==> src/rtl/scoreboard_bcd_counter_if.sv <==
// Bundle of the score counter's control inputs and display/count outputs.
// Handshake: there is no ready; a rising edge of i_tick while i_en is high is the only "valid", and it is always accepted.
interface scoreboard_bcd_counter_if;
    logic       i_tick;
    logic       i_en;
    logic       i_up;
    logic       i_clr;
    logic [3:0] tens_o;
    logic [3:0] ones_o;
    logic       tc_o;
    logic [3:0] an_o;
    logic [6:0] seg_o;

    modport master (
        output i_tick, i_en, i_up, i_clr,
        input  tens_o, ones_o, tc_o, an_o, seg_o
    );

    modport slave (
        input  i_tick, i_en, i_up, i_clr,
        output tens_o, ones_o, tc_o, an_o, seg_o
    );
endinterface

==> src/rtl/scoreboard_bcd_counter.sv <==
// Two-digit BCD up/down score counter stepped by tick rising edges,
// with a two-digit time-multiplexed active-low 7-segment driver.
module scoreboard_bcd_counter #(
    parameter int WRAP          = 1,
    parameter int REFRESH_COUNT = 100_000,
    parameter int REFRESH_WIDTH = 17
) (
    input logic                   i_clk,
    input logic                   i_rst,
    scoreboard_bcd_counter_if.slave bus
);

    localparam logic [REFRESH_WIDTH-1:0] REFRESH_LAST = REFRESH_WIDTH'(REFRESH_COUNT - 1);

    logic                     tick_q;
    logic [3:0]               tens;
    logic [3:0]               ones;
    logic                     tc;
    logic [REFRESH_WIDTH-1:0] refresh_cnt;
    logic                     sel;
    logic [6:0]               seg;
    logic                     step;
    logic [3:0]               digit;
    logic [6:0]               seg_next;

    assign step = bus.i_tick & ~tick_q & bus.i_en;

    // Count state; tick_q resets high so a tick already high at release is not an edge.
    always_ff @(posedge i_clk) begin
        if (i_rst) begin
            tick_q <= 1'b1;
            tens   <= 4'd0;
            ones   <= 4'd0;
            tc     <= 1'b0;
        end else begin
            tick_q <= bus.i_tick;
            tc     <= 1'b0;
            if (bus.i_clr) begin
                tens <= 4'd0;
                ones <= 4'd0;
            end else if (step) begin
                if (bus.i_up) begin
                    if (tens == 4'd9 && ones == 4'd9) begin
                        tc <= 1'b1;
                        if (WRAP != 0) begin
                            tens <= 4'd0;
                            ones <= 4'd0;
                        end
                    end else if (ones == 4'd9) begin
                        ones <= 4'd0;
                        tens <= tens + 4'd1;
                    end else begin
                        ones <= ones + 4'd1;
                    end
                end else begin
                    if (tens == 4'd0 && ones == 4'd0) begin
                        tc <= 1'b1;
                        if (WRAP != 0) begin
                            tens <= 4'd9;
                            ones <= 4'd9;
                        end
                    end else if (ones == 4'd0) begin
                        ones <= 4'd9;
                        tens <= tens - 4'd1;
                    end else begin
                        ones <= ones - 4'd1;
                    end
                end
            end
        end
    end

    always_comb begin
        digit = sel ? tens : ones;
        case (digit)
            4'd0:    seg_next = 7'b1000000;
            4'd1:    seg_next = 7'b1111001;
            4'd2:    seg_next = 7'b0100100;
            4'd3:    seg_next = 7'b0110000;
            4'd4:    seg_next = 7'b0011001;
            4'd5:    seg_next = 7'b0010010;
            4'd6:    seg_next = 7'b0000010;
            4'd7:    seg_next = 7'b1111000;
            4'd8:    seg_next = 7'b0000000;
            4'd9:    seg_next = 7'b0010000;
            default: seg_next = 7'b1111111;
        endcase
    end

    // Display refresh runs freely; enable and clear do not touch it.
    always_ff @(posedge i_clk) begin
        if (i_rst) begin
            refresh_cnt <= '0;
            sel         <= 1'b0;
            seg         <= 7'b1000000;
        end else begin
            seg <= seg_next;
            if (refresh_cnt == REFRESH_LAST) begin
                refresh_cnt <= '0;
                sel         <= ~sel;
            end else begin
                refresh_cnt <= refresh_cnt + 1'b1;
            end
        end
    end

    assign bus.tens_o = tens;
    assign bus.ones_o = ones;
    assign bus.tc_o   = tc;
    assign bus.an_o   = sel ? 4'b1101 : 4'b1110;
    assign bus.seg_o  = seg;

endmodule
==> src/flat_wrapper.sv <==
// flat-port wrapper written by rule: the top's interface ports become plain ports
module scoreboard_bcd_counter_flat 
#(
    parameter int WRAP          = 1,
    parameter int REFRESH_COUNT = 100_000,
    parameter int REFRESH_WIDTH = 17
)
  (i_clk, i_rst, bus_i_tick, bus_i_en, bus_i_up, bus_i_clr, bus_tens_o, bus_ones_o, bus_tc_o, bus_an_o, bus_seg_o);
  scoreboard_bcd_counter_if bus_i ();
  input logic i_clk;
  input logic i_rst;
  input wire logic [$bits(bus_i.i_tick)-1:0] bus_i_tick;
  input wire logic [$bits(bus_i.i_en)-1:0] bus_i_en;
  input wire logic [$bits(bus_i.i_up)-1:0] bus_i_up;
  input wire logic [$bits(bus_i.i_clr)-1:0] bus_i_clr;
  output wire logic [$bits(bus_i.tens_o)-1:0] bus_tens_o;
  output wire logic [$bits(bus_i.ones_o)-1:0] bus_ones_o;
  output wire logic [$bits(bus_i.tc_o)-1:0] bus_tc_o;
  output wire logic [$bits(bus_i.an_o)-1:0] bus_an_o;
  output wire logic [$bits(bus_i.seg_o)-1:0] bus_seg_o;
  assign bus_i.i_tick = bus_i_tick;
  assign bus_i.i_en = bus_i_en;
  assign bus_i.i_up = bus_i_up;
  assign bus_i.i_clr = bus_i_clr;
  assign bus_tens_o = bus_i.tens_o;
  assign bus_ones_o = bus_i.ones_o;
  assign bus_tc_o = bus_i.tc_o;
  assign bus_an_o = bus_i.an_o;
  assign bus_seg_o = bus_i.seg_o;
  scoreboard_bcd_counter #(.WRAP(WRAP), .REFRESH_COUNT(REFRESH_COUNT), .REFRESH_WIDTH(REFRESH_WIDTH)) u_core (.i_clk(i_clk), .i_rst(i_rst), .bus(bus_i));
endmodule
==> config.mk <==
export PLATFORM = ihp-sg13g2
export DESIGN_NAME = scoreboard_bcd_counter_flat
export DESIGN_NICKNAME = d
export VERILOG_FILES = /design/src/rtl/scoreboard_bcd_counter_if.sv /design/src/rtl/scoreboard_bcd_counter.sv /design/src/flat_wrapper.sv
export SDC_FILE = /design/constraint.sdc
export NUM_CORES = 1
export LEC_CHECK = 0
export BUFFER_PORTS_ARGS = -buffer_cell sg13g2_buf_2
export CAP_MARGIN = 10
export CORE_ASPECT_RATIO = 1.25
export CORE_MARGIN = 20
export CORE_UTILIZATION = 55
export CTS_CLUSTER_DIAMETER = 80
export DETAILED_ROUTE_END_ITERATION = 10
export GPL_ROUTABILITY_DRIVEN = 0
export PLACE_DENSITY = 0.78
export SYNTH_ARGS = -nofsm -noshare
export SYNTH_HDL_FRONTEND = slang
export SYNTH_SLANG_ARGS = --single-unit
==> constraint.sdc <==
create_clock -name i_clk -period 2.6 [get_ports i_clk]
set_input_delay 0 -clock i_clk [delete_from_list [all_inputs] [get_ports i_clk]]
set_output_delay 0 -clock i_clk [all_outputs]
set_load 0.05 [all_outputs]
==> results of run 1 <==
==> logic make-up after synthesis <==
logic type / synth area share, %
flops: 47.7
compound gates: 8.08
other cells: 0.202
buf+inv: 6.21
xor+xnor: 8.49
mux: 3.18
simple gates: 26.1
==> sequential cells by signal, summed over array words and instances (netlist names) <==
name,flops
u_core.bus.tens_o,4
u_core.sel,1
u_core.tick_q,1
u_core.bus.tc_o,1
u_core.refresh_cnt,17
u_core.bus.ones_o,4
u_core.bus.seg_o,7
==> metal layers <==
metal / vias up / wire [µm]
Metal2: 631 / 3420
Metal3: 21 / 2040
Metal1: 867 / -
Metal5: - / 0
Metal4: 0 / 135
==> worst paths after layout <==
kind	from	to	depth (start not counted)
min reg2reg	u_core.refresh_cnt[0]	u_core.refresh_cnt[0]	1
min	bus_i_clr	u_core.bus.ones_o[2]	3
max reg2reg	u_core.refresh_cnt[1]	u_core.refresh_cnt[13]	6
max	u_core.refresh_cnt[1]	u_core.refresh_cnt[13]	6
==> cell usage in the layout, fill, tap and decap left out, drive strengths merged, types with 5 or more instances in the layout <==
master,n
nor3,8
xnor2,8
inv,9
a21oi,15
tiehi,37
buf,44
nor2,35
mux2,6
or2,10
nand2,10
o21ai,9
nand3,8
nor4,5
dfrbpq,35
nand2b,6
xor2,13
nand4,6
==> timing repair <==
action                                 in CTS  in global routing
gates resized for setup                     0                  0
hold buffers                                2                  0
endpoints found under the hold margin       4                  0
==> cell type report <==
type	count	share of cell area [%]
clock buffers	9	3.16
clock inverters	5	0.658
inverters	4	0.526
multi-input cells	160	39.8
flip-flops and latches	35	41.4
tie cells	37	6.49
repair buffers	37	7.94
==> power groups by stage <==
| stage | clock (W) | sequential (W) | combinational, W |
|---|---|---|---|
| 2_1_floorplan | 0 | 0.000743 | 0.0000300 |
| 3_3_place_gp | 0 | 0.000742 | 0.0000357 |
| 3_5_place_dp | 0 | 0.000742 | 0.0000361 |
| 4_1_cts | 0.000266 | 0.000734 | 0.0000381 |
| 5_1_grt | 0.000285 | 0.000734 | 0.0000439 |
| 6_report | 0.000255 | 0.000734 | 0.0000388 |
==> metrics by stage <==
stage,std cells,util (%),setup WS (ns),cell area [µm²],hold slack (ns)
after global routing,287,66.1,1.24,4140,0.0233
after detailed placement,271,63.1,1.37,3950,0.179
after CTS,287,66.1,1.35,4140,0.0216
final,287,66.1,1.35,4140,0.0351
after global placement,271,63.1,1.41,3950,0.179
after floorplan,254,-,1.44,3850,0.105
==> worst max-delay path, delay by kind of cell (launching register included) <==
family        cells  cell delay, ns
buf+inv           1            0.18
flops             1            0.23
simple gates      5            0.72
==> results.tsv, run 1 <==
stage	metric	value	unit
final_layout	antenna diode count	0	
critical_path	Worst Path Arrival	1.35	ns
power_and_ir_drop	Lkg Pwr	148	nW
routing	Routed Wire Length	5.59	mm
yosys	register area share after synthesis	47.7	%
power_and_ir_drop	combinational share of power	3.8	%
timing	ratio of final minimum period to clock period	48.0	%
clock_tree	CTS buffer count	9	
critical_path	FF-to-FF setup slack	1.35	ns
routing	Post-DRT Antenna Nets	0	
critical_path	kind of end point of the critical path	flop	
global_route	GR Metal2 Demand/Resource	16.0	%
global_route	Metal3 usage	7.82	%
global_route	first-pass GRT wire length	9.15	mm
timing	max-fanout violation count	0	
placement	Port-buffer cells	23	
timing	worst slew pin tran	0.255	ns
timing	skew final	0.00482	ns
clock_tree	worst skew pair latency	0.22	ns
final_layout	# fillers	325	
yosys	Cells after Synth	218	
global_route	GR Util All Layers	5.71	%
clock_tree	depth of the CTS H-tree	3	
timing	crit path time final	1.25	ns
floorplan	row count	23	
final_layout	Final Net Count	290	
routing	DR vias/cell	5.29	
timing	# setup viols final	0	
routing	via count	1519	
clock_tree	clock-pin slew on the worst setup and hold paths	0.04	ns
power_and_ir_drop	Net Switching	0.000152	W
critical_path	slowest cell delay on critical path	0.23	ns
timing	unrepaired setup endpoints after global routing	false	
power_and_ir_drop	Clock power frac	24.8	%
global_route	largest net degree at the start of global routing	9	
routing	wire per inst	19.5	µm
final_layout	multi-input logic area	0.00165	mm²
clock_tree	clock tree buffer depth	2	
power_and_ir_drop	Pwr Total	0.00103	W
yosys	Yosys reg bits	35	
routing	# DRC	0	
floorplan	DIE HEIGHT	130	µm
floorplan	core box area	0.00626	mm²
global_route	GR peak layer	Metal2	
yosys	synth warn	1	
final_layout	Reg area	0.00171	mm²
worst_hold_path	HP Class	input pin to flop	
critical_path	Worst Path Max Fanout	8	
yosys	Main synth FF type	dfrbpq_1	
final_layout	Layout area overhead	15.2	%
yosys	top post-synthesis cells by count	dfrbpq_1, nor2_1, a21oi_1	
outcome	status	finished, final reports clean	
timing	Fin Setup TNS	0	ns
clock_tree	CTS tree	built	
global_route	vias in the first global route	1590	
yosys	Post-Syn Area	0.00359	mm²
global_route	total gr overflow	0	
global_route	Metal4 usage	0	%
yosys	share of Yosys cell area claimed by the top area cell type	47.7	%
timing	Hold Vio Cnt, Final	0	
yosys	Mean Syn Cell Area	16.5	µm²
floorplan	die width	112	µm
yosys	post-synth cell types	35	
power_and_ir_drop	sw frac	14.8	%
clock_tree	# Post-CTS Setup Buffers	0	
yosys	Yosys top cell by area	dfrbpq_1	
power_and_ir_drop	PwrDens	248	mW/mm²
floorplan	Boundary Pins	26	
global_route	initial antenna violation count	0	
power_and_ir_drop	part of the power in registers	71.4	%
clock_tree	clock root buffer	buf_4	
critical_path	worst endpoint required time	2.70	ns
routing	TritonRoute pass-1 iters	4	
power_and_ir_drop	P_int	0.000876	W
final_layout	share of cells above drive strength 1	13.9	%
clock_tree	Clock Sinks	35	
critical_path	Startpoint Class	flop	
power_and_ir_drop	Max VDD drop	1500	µV
critical_path	slowest cell on the critical path	dfrbpq_1	
placement	hpwl dp	4.35	mm
job	max-cap check violation count	0	
routing	DRT iter0 DRCs	85	
floorplan	die area	0.0146	mm²
floorplan	Initial Util	57.4	%
timing	Final Max Slew Viols	0	
critical_path	CP cell instances	and4_1 -> nand2_1 -> nor3_2 -> or2_1 -> buf_1 -> nor2_1	
timing	Max transition margin	89.8	%
critical_path	critical path class	flop to flop	
yosys	top post-synthesis cells by area	dfrbpq_1, nor2_1, xor2_1	
timing	fmax	802	MHz
floorplan	n_taps	0	
Note: power is estimated with default switching activity, not from simulation.
==> run 2: changes to the inputs <==
--- a/config.mk
+++ b/config.mk
@@ -9,11 +9,11 @@
 export CAP_MARGIN = 10
 export CORE_ASPECT_RATIO = 1.25
 export CORE_MARGIN = 20
-export CORE_UTILIZATION = 55
+export CORE_UTILIZATION = 52
 export CTS_CLUSTER_DIAMETER = 80
 export DETAILED_ROUTE_END_ITERATION = 10
 export GPL_ROUTABILITY_DRIVEN = 0
-export PLACE_DENSITY = 0.78
+export PLACE_DENSITY = 0.77
 export SYNTH_ARGS = -nofsm -noshare
 export SYNTH_HDL_FRONTEND = slang
 export SYNTH_SLANG_ARGS = --single-unit
==> constraint.sdc (replaced) <==
create_clock -name i_clk -period 1.1 [get_ports i_clk]
set_input_delay 0 -clock i_clk [delete_from_list [all_inputs] [get_ports i_clk]]
set_output_delay 0 -clock i_clk [all_outputs]
set_load 0.05 [all_outputs]
==> run 2 against run 1 <==
Hold slack improved by 0.025 ns. Final cell count increased by 8.4%. Critical path depth is 1 higher. Worst setup slack lost 1.3 ns. Largest power group unchanged.
==> results.tsv, run 2 (same netlist as run 1, synthesis figures left out) <==
stage	metric	value	unit	change
outcome	status	finished, final reports clean		
final_layout	Final Net Count	313		+7.9%
timing	# setup viols final	0		unchanged
routing	via count	1637		+7.8%
timing	unrepaired setup endpoints after global routing	true		
critical_path	worst flop-to-flop path startpoint	u_core.refresh_cnt[1]		
routing	DR vias/cell	5.26		-0.55%
job	max-cap check violation count	0		unchanged
routing	# DRC	0		unchanged
floorplan	row count	23		unchanged
worst_hold_path	Hold Crit Start	bus_i_clr		
clock_tree	CTS tree	built		
floorplan	DIE HEIGHT	133	µm	+2.0%
floorplan	Initial Util	55.9	%	-1.5 points
clock_tree	clock-pin slew on the worst setup and hold paths	0.04	ns	about the same
timing	Hold Vio Cnt, Final	0		unchanged
global_route	GR Util All Layers	5.94	%	+0.23 points
timing	max-fanout violation count	0		unchanged
global_route	initial antenna violation count	0		unchanged
worst_hold_path	hold-critical path depth	3		unchanged
clock_tree	CTS buffer count	9		unchanged
routing	WL Metal3	2.08	mm	+2.0%
power_and_ir_drop	Pwr Total	0.00246	W	+140%
final_layout	most frequent cells in the layout	tiehi, nor2_1, buf_1		
critical_path	Critical Path Source	u_core.refresh_cnt[1]		
final_layout	antenna diode count	0		unchanged
placement	dpl ws	-0.0330	ns	-1.40 ns
final_layout	fin util	68.7	%	+2.6 points
routing	TritonRoute pass-1 iters	4		unchanged
critical_path	kind of end point of the critical path	flop		
timing	Final Max Slew Viols	0		unchanged
critical_path	CP cell instances	nand4_1 -> buf_2 -> nor2_2 -> buf_8 -> nand3_1 -> xor2_1 -> nor2_1		
critical_path	critical path class	flop to flop		
timing	worst slew pin tran	0.243	ns	-0.0123 ns
clock_tree	worst skew pair latency	0.22	ns	about the same
critical_path	Startpoint Class	flop		
timing	Max transition margin	90.3	%	+0.49 points
final_layout	register name with the most flops	u_core.refresh_cnt		
floorplan	die area	0.0152	mm²	+3.8%
worst_hold_path	HP Class	input pin to flop		
placement	Port-buffer cells	23		unchanged
floorplan	core box area	0.00643	mm²	+2.7%
clock_tree	clock root buffer	buf_4		
global_route	vias in the first global route	1569		-1.3%
critical_path	Worst Path Arrival	1.14	ns	-0.21 ns
clock_tree	Clock Sinks	35		unchanged
timing	skew final	0.00506	ns	+0.000244 ns
power_and_ir_drop	Max VDD drop	3180	µV	+110%
power_and_ir_drop	Lkg Pwr	144	nW	-2.7%
routing	WL Metal2	3.86	mm	+13%
routing	wire per inst	19.7	µm	+1.0%
final_layout	leading cell type in the layout, fill and taps excluded	tiehi		
floorplan	die width	114	µm	+1.8%
timing	crit path time final	1.04	ns	-0.208 ns
clock_tree	clock tree buffer depth	2		unchanged
critical_path	slowest cell on the critical path	dfrbpq_2		
critical_path	cells on worst reg2reg path	7		+1
routing	wire length on Metal4	178	µm	+32%
critical_path	worst endpoint required time	1.20	ns	-1.50 ns
power_and_ir_drop	PwrDens	557	mW/mm²	+120%
global_route	total gr overflow	0		unchanged
timing	worst setup margin	0.0605	ns	-1.29 ns
final_layout	Layout area overhead	23.0	%	
clock_tree	depth of the CTS H-tree	3		unchanged
placement	hpwl dp	4.84	mm	+11%
final_layout	max reg flops	17		unchanged
global_route	largest net degree at the start of global routing	9		unchanged
routing	DRT iter0 DRCs	93		+9.4%
critical_path	slowest cell delay on critical path	0.21	ns	-0.02 ns
critical_path	Worst Path Max Fanout	5		-3
floorplan	Boundary Pins	26		unchanged
routing	Routed Wire Length	6.12	mm	+9.5%
floorplan	n_taps	0		unchanged
global_route	first-pass GRT wire length	9.66	mm	+5.5%
timing	fmax	962	MHz	+20%
final_layout	share of cells above drive strength 1	19.6	%	+5.7 points
timing	ratio of final minimum period to clock period	94.5	%	+47 points
routing	Post-DRT Antenna Nets	0		unchanged
==> run 2: area by class of cell <==
cell class / count / area (µm²)
Multi-Input combinational cell: 160 / 1680
Inverter: 4 / 21.8
Sequential cell: 35 / 1730
Fill cell: 332 / 2010
Clock buffer: 10 / 138
Tie cell: 37 / 269
Clock inverter: 5 / 27.2
Timing Repair Buffer: 60 / 550
==> run 2: routing by layer <==
layer	track usage, %	up-vias	part of all wire, %
Metal5	0	-	0
Metal3	7.88	28	34
Metal2	16.8	702	63
Metal1	-	907	-
Metal4	0	0	2.9
==> run 2: worst paths after layout <==
check	to	slack [ns]
worst max-delay path	u_core.refresh_cnt[15]	0.06
worst min-delay path	u_core.bus.tens_o[1]	0.06
worst max register to register	u_core.refresh_cnt[15]	0.06
worst min register to register	u_core.refresh_cnt[3]	0.35
==> run 2: timing repair <==
| action | CTS | global route |
|---|---|---|
| resized for setup | 3 | 10 |
| hold buffers | 2 | 0 |
| pin swaps | 2 | 3 |
| setup endpoints to repair | 12 | 15 |
| hold endpoints to repair | 1 | 0 |
| setup buffers | 1 | 4 |
==> run 2: critical path: cells and delay by family (launching register included) <==
| kind | cells | cell delay, ns |
|---|---|---|
| buffers and inverters | 2 | 0.22 |
| XOR/XNOR | 1 | 0.12 |
| AND/OR/NAND/NOR | 4 | 0.37 |
| flip-flops | 1 | 0.21 |
==> run 2: where the power goes <==
part / internal, W / switching, W / total [W]
clock: 0.000323 / 0.000296 / 0.000619
sequential: 0.00173 / 0.00000805 / 0.00174
combinational: 0.0000396 / 0.0000644 / 0.000104
total: 0.00209 / 0.000369 / 0.00246
==> run 2: stage by stage <==
| step | TNS, ns | instance area [µm²] | hold slack [ns] | cells |
|---|---|---|---|---|
| 2_1_floorplan | 0 | 3860 | 0.105 | 254 |
| 3_3_place_gp | 0 | 4120 | 0.181 | 289 |
| 3_5_place_dp | -0.0701 | 4120 | 0.185 | 289 |
| 4_1_cts | -0.0000536 | 4340 | 0.0494 | 307 |
| 5_1_grt | -0.0152 | 4420 | 0.0552 | 311 |
| 6_report | 0 | 4420 | 0.0604 | 311 |
